[src/rtl/div_pkg.sv]
// Shared types and constants for the TinyTapeout sequential restoring divider.
package div_pkg;

    typedef enum logic [1:0] {
        S_IDLE = 2'd0,
        S_RUN  = 2'd1,
        S_DONE = 2'd2
    } state_t;

    localparam int DW   = 8;
    localparam int VW   = 4;
    localparam int CNTW = 3;

    localparam logic [7:0] UIO_OE_VAL = 8'hC0;

endpackage

[src/rtl/div_step.sv]
// One restoring-division step: shift the next dividend bit into the partial
// remainder and subtract the divisor when it fits.
module div_step
    import div_pkg::*;
(
    input  logic [VW-1:0] i_rem,
    input  logic          i_bit,
    input  logic [VW-1:0] i_div,
    output logic [VW-1:0] o_rem,
    output logic          o_qbit
);

    logic [VW:0] w_r5;

    assign w_r5   = {i_rem, i_bit};
    assign o_qbit = (w_r5 >= {1'b0, i_div});
    // When the divisor fits, the difference is always below the divisor, so it fits in VW bits.
    assign o_rem  = o_qbit ? VW'(w_r5 - {1'b0, i_div}) : w_r5[VW-1:0];

endmodule

[src/rtl/tt_um_b_5_seq_divider.sv]
// 8-bit / 4-bit sequential restoring divider on the TinyTapeout pin frame.
// Define DIVZERO_FAST_EN to finish a divide-by-zero at the load edge (q=FF, r=F).
module tt_um_b_5_seq_divider
    import div_pkg::*;
(
    input  logic       clk,
    input  logic       rst_n,
    input  logic       ena,
    input  logic [7:0] ui_in,
    input  logic [7:0] uio_in,
    output logic [7:0] uo_out,
    output logic [7:0] uio_out,
    output logic [7:0] uio_oe
);

    state_t          r_state;
    state_t          w_next_state;
    logic [DW-1:0]   r_q_work;
    logic [VW-1:0]   r_rem_work;
    logic [VW-1:0]   r_div;
    logic [CNTW-1:0] r_cnt;
    logic [DW-1:0]   r_quot;
    logic [VW-1:0]   r_rem;

    logic            w_start;
    logic            w_rsel;
    logic            w_last;
    logic            w_fast_zero;
    logic            w_qbit;
    logic [VW-1:0]   w_rem_next;
    logic [DW-1:0]   w_q_next;
    logic            w_unused;

    assign w_start  = uio_in[4];
    assign w_rsel   = uio_in[5];
    assign w_last   = (r_cnt == CNTW'(DW - 1));
    assign w_q_next = {r_q_work[DW-2:0], w_qbit};
    assign w_unused = &{1'b0, ena, uio_in[7:6]};

`ifdef DIVZERO_FAST_EN
    assign w_fast_zero = (uio_in[VW-1:0] == '0);
`else
    assign w_fast_zero = 1'b0;
`endif

    div_step u_step (
        .i_rem  (r_rem_work),
        .i_bit  (r_q_work[DW-1]),
        .i_div  (r_div),
        .o_rem  (w_rem_next),
        .o_qbit (w_qbit)
    );

    always_ff @(posedge clk or negedge rst_n) begin
        if (!rst_n) begin
            r_state <= S_IDLE;
        end else begin
            r_state <= w_next_state;
        end
    end

    always_comb begin
        w_next_state = r_state;
        case (r_state)
            S_IDLE, S_DONE: begin
                if (w_start) begin
                    w_next_state = w_fast_zero ? S_DONE : S_RUN;
                end
            end
            S_RUN: begin
                if (w_last) begin
                    w_next_state = S_DONE;
                end
            end
            default: w_next_state = S_IDLE;
        endcase
    end

    // Operands are latched at launch so the pins may change freely while the divide runs.
    always_ff @(posedge clk or negedge rst_n) begin
        if (!rst_n) begin
            r_q_work   <= '0;
            r_rem_work <= '0;
            r_div      <= '0;
            r_cnt      <= '0;
            r_quot     <= '0;
            r_rem      <= '0;
        end else begin
            case (r_state)
                S_IDLE, S_DONE: begin
                    if (w_start) begin
                        r_q_work   <= ui_in;
                        r_div      <= uio_in[VW-1:0];
                        r_rem_work <= '0;
                        r_cnt      <= '0;
                        if (w_fast_zero) begin
                            r_quot <= '1;
                            r_rem  <= '1;
                        end
                    end
                end
                S_RUN: begin
                    r_q_work   <= w_q_next;
                    r_rem_work <= w_rem_next;
                    r_cnt      <= r_cnt + CNTW'(1);
                    if (w_last) begin
                        r_quot <= w_q_next;
                        r_rem  <= w_rem_next;
                    end
                end
                default: begin
                    r_cnt <= '0;
                end
            endcase
        end
    end

    assign uo_out  = w_rsel ? {{(DW - VW){1'b0}}, r_rem} : r_quot;
    assign uio_out = {(r_state == S_RUN), (r_state == S_DONE), 6'b000000};
    assign uio_oe  = UIO_OE_VAL;

endmodule

[config.mk]
export PLATFORM = asap7
export DESIGN_NAME = tt_um_b_5_seq_divider
export DESIGN_NICKNAME = d
export VERILOG_FILES = /design/src/rtl/div_pkg.sv /design/src/rtl/div_step.sv /design/src/rtl/tt_um_b_5_seq_divider.sv
export SDC_FILE = /design/constraint.sdc
export NUM_CORES = 1
export LEC_CHECK = 0
export ABC_AREA = 1
export BUFFER_PORTS_ARGS = -buffer_cell BUFx2_ASAP7_75t_R
export CAP_MARGIN = 20
export CORE_UTILIZATION = 52
export CORNER = BC
export CTS_CLUSTER_DIAMETER = 15
export CTS_CLUSTER_SIZE = 14
export DETAILED_ROUTE_END_ITERATION = 8
export GPL_TIMING_DRIVEN = 0
export PLACE_DENSITY = 0.91
export SETUP_SLACK_MARGIN = 40.0
export SKIP_LAST_GASP = 1
export SLEW_MARGIN = 10
export SYNTH_ARGS = -nofsm -noshare
export SYNTH_HDL_FRONTEND = slang
export SYNTH_HIERARCHICAL = 1
export SYNTH_MINIMUM_KEEP_SIZE = 0
export SYNTH_SLANG_ARGS = --single-unit
[constraint.sdc]
# times in ps, capacitances in fF
create_clock -name clk -period 206 [get_ports clk]
set_clock_uncertainty 15 [all_clocks]
set_input_delay 10.3 -clock clk [delete_from_list [all_inputs] [get_ports clk]]
set_output_delay 10.3 -clock clk [all_outputs]
set_load 3 [all_outputs]
## Word level (Yosys, flattened, before mapping)

Cells that the tools add are included.

| cells by class | value |
|---|---|
| eq/ne operators | 5 |
| reductions and logical operators | 7 |
| $lt $le $gt $ge | 1 |
| mux-type cells | 11 |
| add/sub/neg operators | 2 |

Operators by type and width:

| kind | count |
|---|---|
| $mux 8 | 2 |
| $pmux 8 s2 | 1 |
| $mux 4 | 2 |
| $pmux 4 s2 | 1 |
| $reduce_and 2->1 | 4 |
| $pmux 3 s2 | 1 |
| $ge 5x4->1 | 1 |
| $mux 2 | 2 |
| $pmux 2 s2 | 1 |
| $sub 4x4->4 | 1 |
| $add 3x1->3 const B | 1 |
| $eq 3x3->1 const B | 1 |
| $mux 3 | 1 |
| $eq 2x1->1 const B | 1 |
| $eq 2x2->1 const B | 1 |
| $logic_not 2->1 | 1 |
| $ne 2x1->1 const B | 1 |
| $ne 2x2->1 const B | 1 |
| $reduce_bool 2->1 | 1 |
| $reduce_or 2->1 | 1 |

| word-level totals | value |
|---|---|
| input port bits | 19 |
| flip-flop bits (word level) | 33 |

## Longest topological paths before layout

Gate-level depths: netlist of run 1.

| depth | value |
|---|---|
| word-level depth | 4 |
| depth in mapped cells | 11 |
| depth with buffers taken out | 10 |

## By module

Netlist of run 1, hierarchy kept.

Modules (own cells, without submodules):

| module | area each (sq um) | instances | cells each |
|---|---|---|---|
| tt_um_b_5_seq_divider | 29.350 | 1 | 206 |
| div_step | 4.432 | 1 | 47 |

## Worst setup path after synthesis of run 1

Ideal clock, no wire load.

| timing path | value |
|---|---|
| path type | register -> register |
| start | reg r_rem_work[0] |
| end | reg r_rem[3] |
| library setup time | 14.9 ps |
| arrival | 177.0 ps |
| cell stages (with the launch flop) | 11 |
| setup slack | -0.9 ps |
| cell sequence | DFFASRHQNx1 > INVx1 > NOR2x1 > NOR2x1 > AOI21x1 > OAI21x1 > BUFx6f > OAI21x1 > NAND2x2 > NAND3x1 > NAND2x2 |

| on the way | value |
|---|---|
| longest elaborated chain between the ends | 2 |
| elaborated cells between the ends (all ways) | 3 |

Ends and longest elaborated chain:

| item | RTL line | RTL |
|---|---|---|
| from (decl) | tt_um_b_5_seq_divider.sv:19 | `logic [VW-1:0] r_rem_work;` |
| from (signal assigned) | tt_um_b_5_seq_divider.sv:104 | `r_rem_work <= w_rem_next;` |
| $ge 5x4->1 | div_step.sv:16 | `assign o_qbit = (w_r5 >= {1'b0, i_div});` |
| net w_qbit | tt_um_b_5_seq_divider.sv:29 | `logic w_qbit;` |
| $mux 4 | div_step.sv:18 | `assign o_rem = o_qbit ? VW'(w_r5 - {1'b0, i_div}) : w_r5[VW-1:0];` |
| net w_rem_next[3] | tt_um_b_5_seq_divider.sv:30 | `logic [VW-1:0] w_rem_next;` |
| to (signal assigned) | tt_um_b_5_seq_divider.sv:108 | `r_rem <= w_rem_next;` |
| to (decl) | tt_um_b_5_seq_divider.sv:23 | `logic [VW-1:0] r_rem;` |

The timed path passes the listed nets, and every way through them passes these cells.
A chain may end at the register's enable or synchronous reset.

## Final worst setup path of run 1

| timing path | value |
|---|---|
| start | reg r_div[0] |
| end | reg r_rem_work[2] |

| on the way | value |
|---|---|
| longest elaborated chain between the ends | 3 |
| elaborated cells between the ends (all ways) | 4 |

Ends and longest elaborated chain:

| item | RTL line | RTL |
|---|---|---|
| from (decl) | tt_um_b_5_seq_divider.sv:20 | `logic [VW-1:0] r_div;` |
| from (signal assigned) | tt_um_b_5_seq_divider.sv:93 | `r_div <= uio_in[VW-1:0];` |
| $ge 5x4->1 | div_step.sv:16 |  |
| net w_qbit | tt_um_b_5_seq_divider.sv:29 |  |
| $mux 4 | div_step.sv:18 |  |
| net w_rem_next[2] | tt_um_b_5_seq_divider.sv:30 |  |
| $pmux 4 s2 | tt_um_b_5_seq_divider.sv:89 | `case (r_state)` |

The timed path passes the listed nets, and every way through them passes these cells.

==> flow_summary.ini, run 1 <==
[yosys]
ys_types = 27
ys_ff_latch = 33
synth_area_leaders = DFFASRHQNx1 37%, NAND2x1 8.8%, OAI21x1 7.3%
yosysMostFrequentCell = INVx1
ys_warn_count = 33
synth_ff_type = DFFASRHQNx1
async_reset_ff_share_pct = 100
avgSynthCellArea_um2 = 0.134
synth_area_um2 = 33.8
synth_top_area_share_pct = 37.0
synth_common_cells = 46 x INVx1, 34 x NAND2x1, 33 x DFFASRHQNx1
ys_seq_area_share_pct = 37.0
postSynthCellCount = 253
synth_area_leader_cell = DFFASRHQNx1

[placement]
gp_congestion = 0.530
place_area_um2 = 39.2
io_buffers = 24
hpwl_um = 423

[global_routing]
m2_usage_pct = 19.2
first_global_vias = 2473
grt_overflow_total = 0
grt_max_degree = 34
use_m3_pct = 20.0
grt_usage_pct = 9.09
grt_pass1_wl_um = 1160
grt-busiest-layer = M3
use_m4_pct = 2.19

[timing]
fin_crit_ps = 210
timing.setup.tns_ps = -6.84
setup_violations = 5
max_freq_ghz = 4.77
hold_ws_ps = -0.204
rsz0062_at_grt = true
worst_pin_slew_ps = 108
worst_slack_ps = -3.78
fin_crit_sh_pct = 102
maxSlewViolCount = 0
relSlewSlack_pct = 66.2
hold_viol_final = 1

[critical_path]
cp_cell_sequence = INVx2 -> INVx2 -> NOR2x1 -> NAND2x1 -> AOI21x1 -> OAI21x1 -> BUFx6f -> BUFx6f -> NAND2x2 -> OAI21x1 -> INVx1 -> OAI22x1
slowest_delay_ps = 47
end_kind = flip-flop
slowest_stage = DFFASRHQNx1
cp-start-kind = flip-flop
arrival_ps = 219
worstSetupEndpoint = r_rem_work[2]$_DFFE_PN0P_
worstPathRequired_ps = 215
critical_path.startpoint = r_div[0]$_DFFE_PN0P_
r2r-start = r_div[0]$_DFFE_PN0P_
r2r_cells = 12
r2r-end = r_rem_work[2]$_DFFE_PN0P_
critPathKind = reg2reg
ff2ff_setup_slack_ps = -4
crit_fanout = 6

[finish]
drive_gt1_share_pct = 44.0
syn_to_final_growth_pct = 43.2
antenna_cells = 0
nNetsFinal = 437
post-route-util_pct = 77.3
stdcell_area_um2 = 48.4
nFillCells = 216

[job]
maxCapViolations = 0

[clock_tree]
cts.path.max_buffers = 2
clkLatencyLatePin_ps = 40
htree_levels = 2
cts.sink_count = 33
cts_buffers = 5
root_buffer = BUFx2
cts_tree = built
clk_pin_slew_ps = 29

[pwr]
powerDensity_nw_per_um2 = 46700
leakage_nw = 27.6
power_mw = 2.26
max-vdd-ir-drop_v = 0.00998

[floorplan]
dieArea_um2 = 101
num_io_pins = 43
die_h_um = 10.1
coreArea_um2 = 62.6
initial_utilization_pct = 54.0
dieWidth_um = 10.1
core.rowCount = 29

[outcome]
outcome = complete, but fails checks
violations = negative hold slack, negative setup slack

[detailed_routing]
dr.pass1.iters = 4
postRouteAntennaNets = 0
wl_um = 876
drc = 0
drtIter0Drc = 22
num_vias = 2813
vias_per_cell = 5.91
routedWlPerCell_um = 1.84

[min_path]
hp-class = in2reg
[metrics by stage]
stage | std cells | setup WS [ps]
2_1_floorplan | 298 | 11.2
3_3_place_gp | 380 | 4.13
3_5_place_dp | 380 | 0.977
4_1_cts | 455 | 4.99
5_1_grt | 476 | -7.68
6_report | 476 | -3.78
[worst max-delay path: cells and delay by family, from the launching register on]
kind                   cells  cell delay, ps
buffers and inverters      5              59
flip-flops                 1              47
AO/OA/AOI/OAI              4              44
AND/OR/NAND/NOR            3              27
[cells by family (layout without fill, tap and decap cells)]
kind of cell	count (synthesis)	in the layout	share of synthesized area, %
simple gates	89	90	28.5
compound gates	48	48	16.7
flops	33	33	37.0
fa+ha+maj	1	1	0.604
xor+xnor	4	4	1.90
buf+inv	76	195	14.9
other cells	2	47	0.259
[power breakdown]
part / leakage (nW) / internal [mW] / switching (mW)
clock network: 0.462 / 0.0633 / 0.0898
logic: 23.4 / 0.719 / 0.910
registers: 3.75 / 0.403 / 0.0750
total: 27.6 / 1.19 / 1.07
[layout by cell type, fill, tap and decap left out, types with 3 or more instances in the layout]
cell and count:
OAI22x1 6, BUFx3 33, AND3x1 4, NAND2x1 32
AOI21x1 5, NAND3x1 13, TIEHIx1 35, NOR2x1 20
TIELOx1 12, DFFASRHQNx1 33, INVx2 13, AOI22x1 6
NAND2x2 11, OAI21x1 21, NOR2x2 7, BUFx12f 3
AO21x1 10, INVx1 34, BUFx2 90, BUFx6f 14
XNOR2x2 3
[area by class of cell]
cell class / instances / area (um2) / area share (%)
tie cells: 47 / 2.06 / 4.25
inverters: 50 / 2.57 / 5.30
clock inverters: 1 / 0.0729 / 0.151
multi-input cells: 143 / 16.6 / 34.3
plain buffers: 26 / 2.78 / 5.75
clock buffers: 7 / 0.612 / 1.27
flip-flops and latches: 33 / 12.5 / 25.9
repair buffers: 111 / 9.52 / 19.7
well taps: 58 / 1.69 / 3.50
[layer usage]
| metal | up-vias | wire [um] |
|---|---|---|
| M6 | 0 | 0 |
| M3 | 220 | 485 |
| M2 | 1522 | 271 |
| M1 | 1039 | - |
| M7 | - | 0 |
| M4 | 32 | 88 |
| M5 | 0 | 30 |
[worst min path at each step]
stage / from / end / slack, ps / cells after the start
final: ui_in[6] / r_q_work[6]$_DFFE_PN0P_ / -0.2 / 6
after global routing: ui_in[6] / r_q_work[6]$_DFFE_PN0P_ / 1 / 6
after CTS: ui_in[6] / r_q_work[6]$_DFFE_PN0P_ / 1 / 6
after detailed placement: ui_in[6] / r_q_work[6]$_DFFE_PN0P_ / 10 / 3
after global placement: ui_in[3] / r_q_work[3]$_DFFE_PN0P_ / 9 / 3
after floorplan: rst_n / r_cnt[0]$_DFFE_PN0P_ / -22 / 0
[what timing repair did]
action / in CTS / in global routing
hold endpoints to repair: 49 / 0
resized for setup: 19 / 15
setup buffers: 22 / 21
hold buffers: 44 / 0
gates cloned: 1 / 0
pin swaps: 17 / 27
setup endpoints to repair: 21 / 26
[registers in the layout, indices dropped and copies added (netlist names)]
name / flops
r_q_work: 8
r_div: 4
r_rem: 4
r_state: 2
r_quot: 8
r_cnt: 3
r_rem_work: 4
Note: power is estimated with default switching activity, not from simulation.
==> run 2, diff against run 1 <==
Settings changed: CORE_ASPECT_RATIO set to 0.75.
==> flow_summary.ini, run 2 (synthesis results as in run 1) <==
[clock_tree]
clkLatencyLatePin_ps = 39
htree_levels = 2
cts.sink_count = 33
cts_buffers = 5
cts.path.max_buffers = 2
clk_pin_slew_ps = 25
root_buffer = BUFx2
cts_tree = built

[min_path]
hp-class = in2reg
whs_path_depth = 6
holdPathEnd = r_q_work[5]$_DFFE_PN0P_
hp-start = ui_in[5]

[critical_path]
ff2ff_setup_slack_ps = 3
r2r-start = r_rem_work[0]$_DFFE_PN0P_
r2r-end = r_rem[3]$_DFFE_PN0P_
arrival_ps = 214
r2r_cells = 10
crit_family = simple AND/OR/NAND/NOR gates
end_kind = flip-flop
slowest_delay_ps = 49
slowest_stage = DFFASRHQNx1
cp_cell_sequence = INVx2 -> NOR2x1 -> NOR2x1 -> AOI21x1 -> OAI21x1 -> BUFx6f -> OAI21x1 -> NAND2x2 -> NAND3x1 -> NAND2x2
cp-start-kind = flip-flop
worstPathRequired_ps = 217
cp_num_buf_inv = 2
critPathKind = reg2reg
crit_fanout = 5

[detailed_routing]
dr.pass1.iters = 4
drtIter0Drc = 37
postRouteAntennaNets = 0
wl_um = 796
drc = 0
vias_per_cell = 5.80
num_vias = 2705
routedWlPerCell_um = 1.71

[timing]
worst_pin_slew_ps = 120
relSlewSlack_pct = 62.4
fin_crit_sh_pct = 98.5
setup_violations = 0
fin_crit_ps = 203
rsz0062_at_grt = true
hold_viol_final = 0
timing.setup.tns_ps = 0
hold_ws_ps = 2.78
maxSlewViolCount = 0
max_freq_ghz = 4.93

[global_routing]
grt_pass1_wl_um = 1150
grt_usage_pct = 8.94
grt_max_degree = 34
first_global_vias = 2431
grt_overflow_total = 0

[finish]
post-route-util_pct = 77.8
top_regs = r_q_work: 8 flops, r_quot: 8 flops
nNetsFinal = 435
drive_gt1_share_pct = 42.3
mostFrequentLayoutCells = 87 x BUFx2, 38 x INVx1, 35 x TIEHIx1
syn_to_final_growth_pct = 43.5
antenna_cells = 0
stdcell_area_um2 = 48.5
layout_commonest_cell = BUFx2

[placement]
hpwl_um = 441
io_buffers = 24
place_area_um2 = 39.0
gp_congestion = 0.524

[floorplan]
core.rowCount = 25
die_h_um = 8.98
num_io_pins = 43
dieArea_um2 = 102
coreArea_um2 = 62.3
dieWidth_um = 11.3
initial_utilization_pct = 54.2

[job]
maxCapViolations = 0

[pwr]
powerDensity_nw_per_um2 = 47100
power_mw = 2.28
leakage_nw = 27.8
max-vdd-ir-drop_v = 0.0125

[outcome]
outcome = finished, final reports clean
## run 2: cell types whose count changed in the layout (fill, tap and decap cells not counted), sizes merged
cell / before / now
BUF: 144 / 142
## run 2: worst min-delay path, cell delays in order
cell and delay (ps):
BUFx2 10, BUFx2 12, BUFx2 12, BUFx2 13, AOI22x1 7, NAND2x1 6
## run 2: metrics by stage
step	setup slack (ps)	std cells
after floorplan	11.2	298
after global placement	4.58	372
after detailed placement	1.39	372
after CTS	6.29	447
after global routing	-1.62	466
final	3.15	466
## run 2: worst max path at each step
stage	end	start	depth (start not counted)
floorplan	r_rem[3]$_DFFE_PN0P_	r_rem_work[0]$_DFFE_PN0P_	10
global placement	r_rem[3]$_DFFE_PN0P_	r_rem_work[0]$_DFFE_PN0P_	10
detailed placement	r_rem[3]$_DFFE_PN0P_	r_rem_work[0]$_DFFE_PN0P_	10
CTS	r_rem[3]$_DFFE_PN0P_	r_rem_work[0]$_DFFE_PN0P_	10
global route	r_rem[3]$_DFFE_PN0P_	r_rem_work[0]$_DFFE_PN0P_	10
finish	r_rem[3]$_DFFE_PN0P_	r_rem_work[0]$_DFFE_PN0P_	10
## run 2: cell type report
type,count,area [um2]
timing repair buffer,109,9.68
fill,230,13.9
tap,50,1.46
inverter,50,2.54
clock buffer,7,0.831
tie,47,2.06
clock inverter,1,0.0875
buffer,26,2.86
multi-input combinational,143,16.5
sequential,33,12.5
## run 2: metal layers
layer	vias up	GRT usage [%]	wire [um]
M1	1035	-	-
M2	1440	20.6	262
M3	202	17.9	416
M4	28	2.80	91
M5	0	2.10	26
M6	0	0	0
M7	-	0	0
## run 2: timing repair
item | in CTS | in global routing
gates cloned | 2 | 1
setup endpoints to repair | 22 | 29
setup buffers | 21 | 18
pin swaps | 10 | 32
hold buffers | 44 | 0
endpoints found under the hold margin | 49 | 0
resized for setup | 17 | 17
## run 2: power breakdown
| group | switching [mW] | internal [mW] | total [mW] |
|---|---|---|---|
| Combinational | 0.878 | 0.739 | 1.62 |
| Clock | 0.0926 | 0.101 | 0.194 |
| Sequential | 0.0686 | 0.403 | 0.472 |
==> run 3, diff against run 2 <==
--- a/config.mk
+++ b/config.mk
@@ -9,12 +9,13 @@
 export BUFFER_PORTS_ARGS = -buffer_cell BUFx2_ASAP7_75t_R
 export CAP_MARGIN = 20
+export CELL_PAD_IN_SITES_DETAIL_PLACEMENT = 1
+export CELL_PAD_IN_SITES_GLOBAL_PLACEMENT = 1
 export CORE_ASPECT_RATIO = 0.75
-export CORE_UTILIZATION = 52
+export CORE_UTILIZATION = 41
 export CORNER = BC
 export CTS_CLUSTER_DIAMETER = 15
 export CTS_CLUSTER_SIZE = 14
 export DETAILED_ROUTE_END_ITERATION = 8
-export GPL_TIMING_DRIVEN = 0
-export PLACE_DENSITY = 0.91
+export PLACE_DENSITY = 0.9
 export SETUP_SLACK_MARGIN = 40.0
 export SKIP_LAST_GASP = 1
--- a/constraint.sdc
+++ b/constraint.sdc
@@ -4,3 +4,3 @@
 set_input_delay 10.3 -clock clk [delete_from_list [all_inputs] [get_ports clk]]
 set_output_delay 10.3 -clock clk [all_outputs]
-set_load 3 [all_outputs]
+set_load 5 [all_outputs]
==> flow_summary.ini, run 3 (synthesis results as in run 1) <==
[pwr]
leakage_nw = 25.6
powerDensity_nw_per_um2 = 48300
p_int_mw = 1.16
max-vdd-ir-drop_v = 0.0122
netSwitchingPower_mw = 1.11
pwr-share-clk_pct = 6.0
comb_power_share_pct = 72.6
sw_frac_of_total_pct = 48.8
p_seq_share_pct = 21.4

[critical_path]
worstPathRequired_ps = 215
arrival_ps = 224
critPathKind = reg2reg
crit_cells = 10
crit_family = buffers and inverters
cp-start-kind = flip-flop
r2r_cells = 10
worstSetupEndpoint = r_rem_work[2]$_DFFE_PN0P_
ff2ff_setup_slack_ps = -8
slowest_delay_ps = 51
cp_num_buf_inv = 4
slowest_stage = DFFASRHQNx1
crit_fanout = 7
r2r-end = r_rem_work[2]$_DFFE_PN0P_
cp_cell_sequence = INVx2 -> NAND2x2 -> NAND2x1 -> AOI21x1 -> OAI21x1 -> BUFx6f -> BUFx6f -> OAI21x1 -> INVx1 -> OAI22x1
end_kind = flip-flop
critical_path.startpoint = r_rem_work[0]$_DFFE_PN0P_
r2r-start = r_rem_work[0]$_DFFE_PN0P_

[timing]
hold_ws_ps = 2.20
worst_pin_slew_ps = 131
fin_crit_ps = 214
worst_slack_ps = -8.44
fin_crit_sh_pct = 104
setup_violations = 7
rsz0062_at_grt = true
maxSlewViolCount = 0
max_freq_ghz = 4.66
timing.setup.tns_ps = -36.1
relSlewSlack_pct = 59.2
hold_viol_final = 0

[detailed_routing]
routedWlPerCell_um = 2.13
drtIter0Drc = 30
drc = 0
vias_per_cell = 6.17
wl_um = 982
dr.pass1.iters = 2
num_vias = 2846
postRouteAntennaNets = 0

[floorplan]
coreArea_um2 = 78.8
initial_utilization_pct = 42.9
dieWidth_um = 12.5
num_io_pins = 43
die_h_um = 9.86
dieArea_um2 = 123
core.rowCount = 28

[clock_tree]
cts_tree = built
htree_levels = 2
cts_buffers = 5
clk_pin_slew_ps = 25
clkLatencyLatePin_ps = 39
cts.sink_count = 33
cts.path.max_buffers = 2
root_buffer = BUFx2

[outcome]
outcome = complete, but fails checks
violations = negative setup slack

[finish]
syn_to_final_growth_pct = 39.1
nFillCells = 619
nNetsFinal = 424
mostFrequentLayoutCells = 74 x BUFx2, 41 x BUFx3, 37 x INVx1
layout_commonest_cell = BUFx2
antenna_cells = 0
regArea_um2 = 12.5
fin_cells = 461
top_regs = r_q_work: 8 flops, r_quot: 8 flops
drive_gt1_share_pct = 42.2
post-route-util_pct = 59.7
multi_input_area_um2 = 16.8

[placement]
place_ws_ps = -2.22
placed_cells_incl_taps = 373
gp_congestion = 0.498
hpwl_um = 489
io_buffers = 25

[global_routing]
grt_max_degree = 34
grt_overflow_total = 0
first_global_vias = 2743
grt_usage_pct = 8.62
grt_pass1_wl_um = 1340

[min_path]
hp-class = in2async

[job]
maxCapViolations = 0
==> run 3: power by group through the flow <==
stage | combinational (mW) | sequential (mW) | clock (mW)
2_1_floorplan | 1.10 | 0.474 | 0
3_3_place_gp | 1.21 | 0.486 | 0
3_5_place_dp | 1.24 | 0.490 | 0
4_1_cts | 1.48 | 0.478 | 0.132
5_1_grt | 1.70 | 0.490 | 0.143
6_report | 1.65 | 0.485 | 0.136
==> run 3: routing by layer <==
layer	share of wire [%]	global-route usage, %	wire, um
M2	35	18.9	344
M4	8.2	2.49	81
M3	54	18.3	535
M5	2.1	1.99	21
M7	0	0	0
M6	0	0	0
==> run 3: tightest hold or removal path: stages <==
cell and delay [ps]:
BUFx2 10, BUFx2 12, BUFx2 12, BUFx2 43
==> run 3: timing repair <==
action / 4_1_cts / 5_1_grt
setup buffers: 20 / 15
gates resized for setup: 25 / 13
hold endpoints to repair: 49 / 1
pin swaps: 19 / 30
hold buffers: 43 / 1
gates cloned: 1 / 0
setup endpoints to repair: 28 / 34
==> run 3: through the flow <==
step / power [mW] / area [um2]
after CTS: 2.09 / 45.2
after global routing: 2.33 / 47.0
after floorplan: 1.58 / 35.8
after detailed placement: 1.73 / 38.5
after global placement: 1.70 / 38.5
final: 2.27 / 47.0
==> run 3: area by class of cell <==
class                           count  area share, %
Tap cell                           56           3.47
Inverter                           50           5.33
Timing Repair Buffer              124           23.3
Multi-Input combinational cell    143           35.6
Clock buffer                        8           1.24
Sequential cell                    33           26.6
Tie cell                           47           4.37
==> run 3: how the worst min path moves through the flow <==
stage	start	end	slack [ps]	cells after the start
final	rst_n	r_div[0]$_DFFE_PN0P_	2	4
after global routing	ui_in[2]	r_q_work[2]$_DFFE_PN0P_	4	6
after CTS	uio_in[4]	r_state[0]$_DFFE_PN0P_	0.02	4
after detailed placement	ui_in[6]	r_q_work[6]$_DFFE_PN0P_	10	3
after global placement	ui_in[5]	r_q_work[5]$_DFFE_PN0P_	9	3
after floorplan	rst_n	r_cnt[0]$_DFFE_PN0P_	-22	0
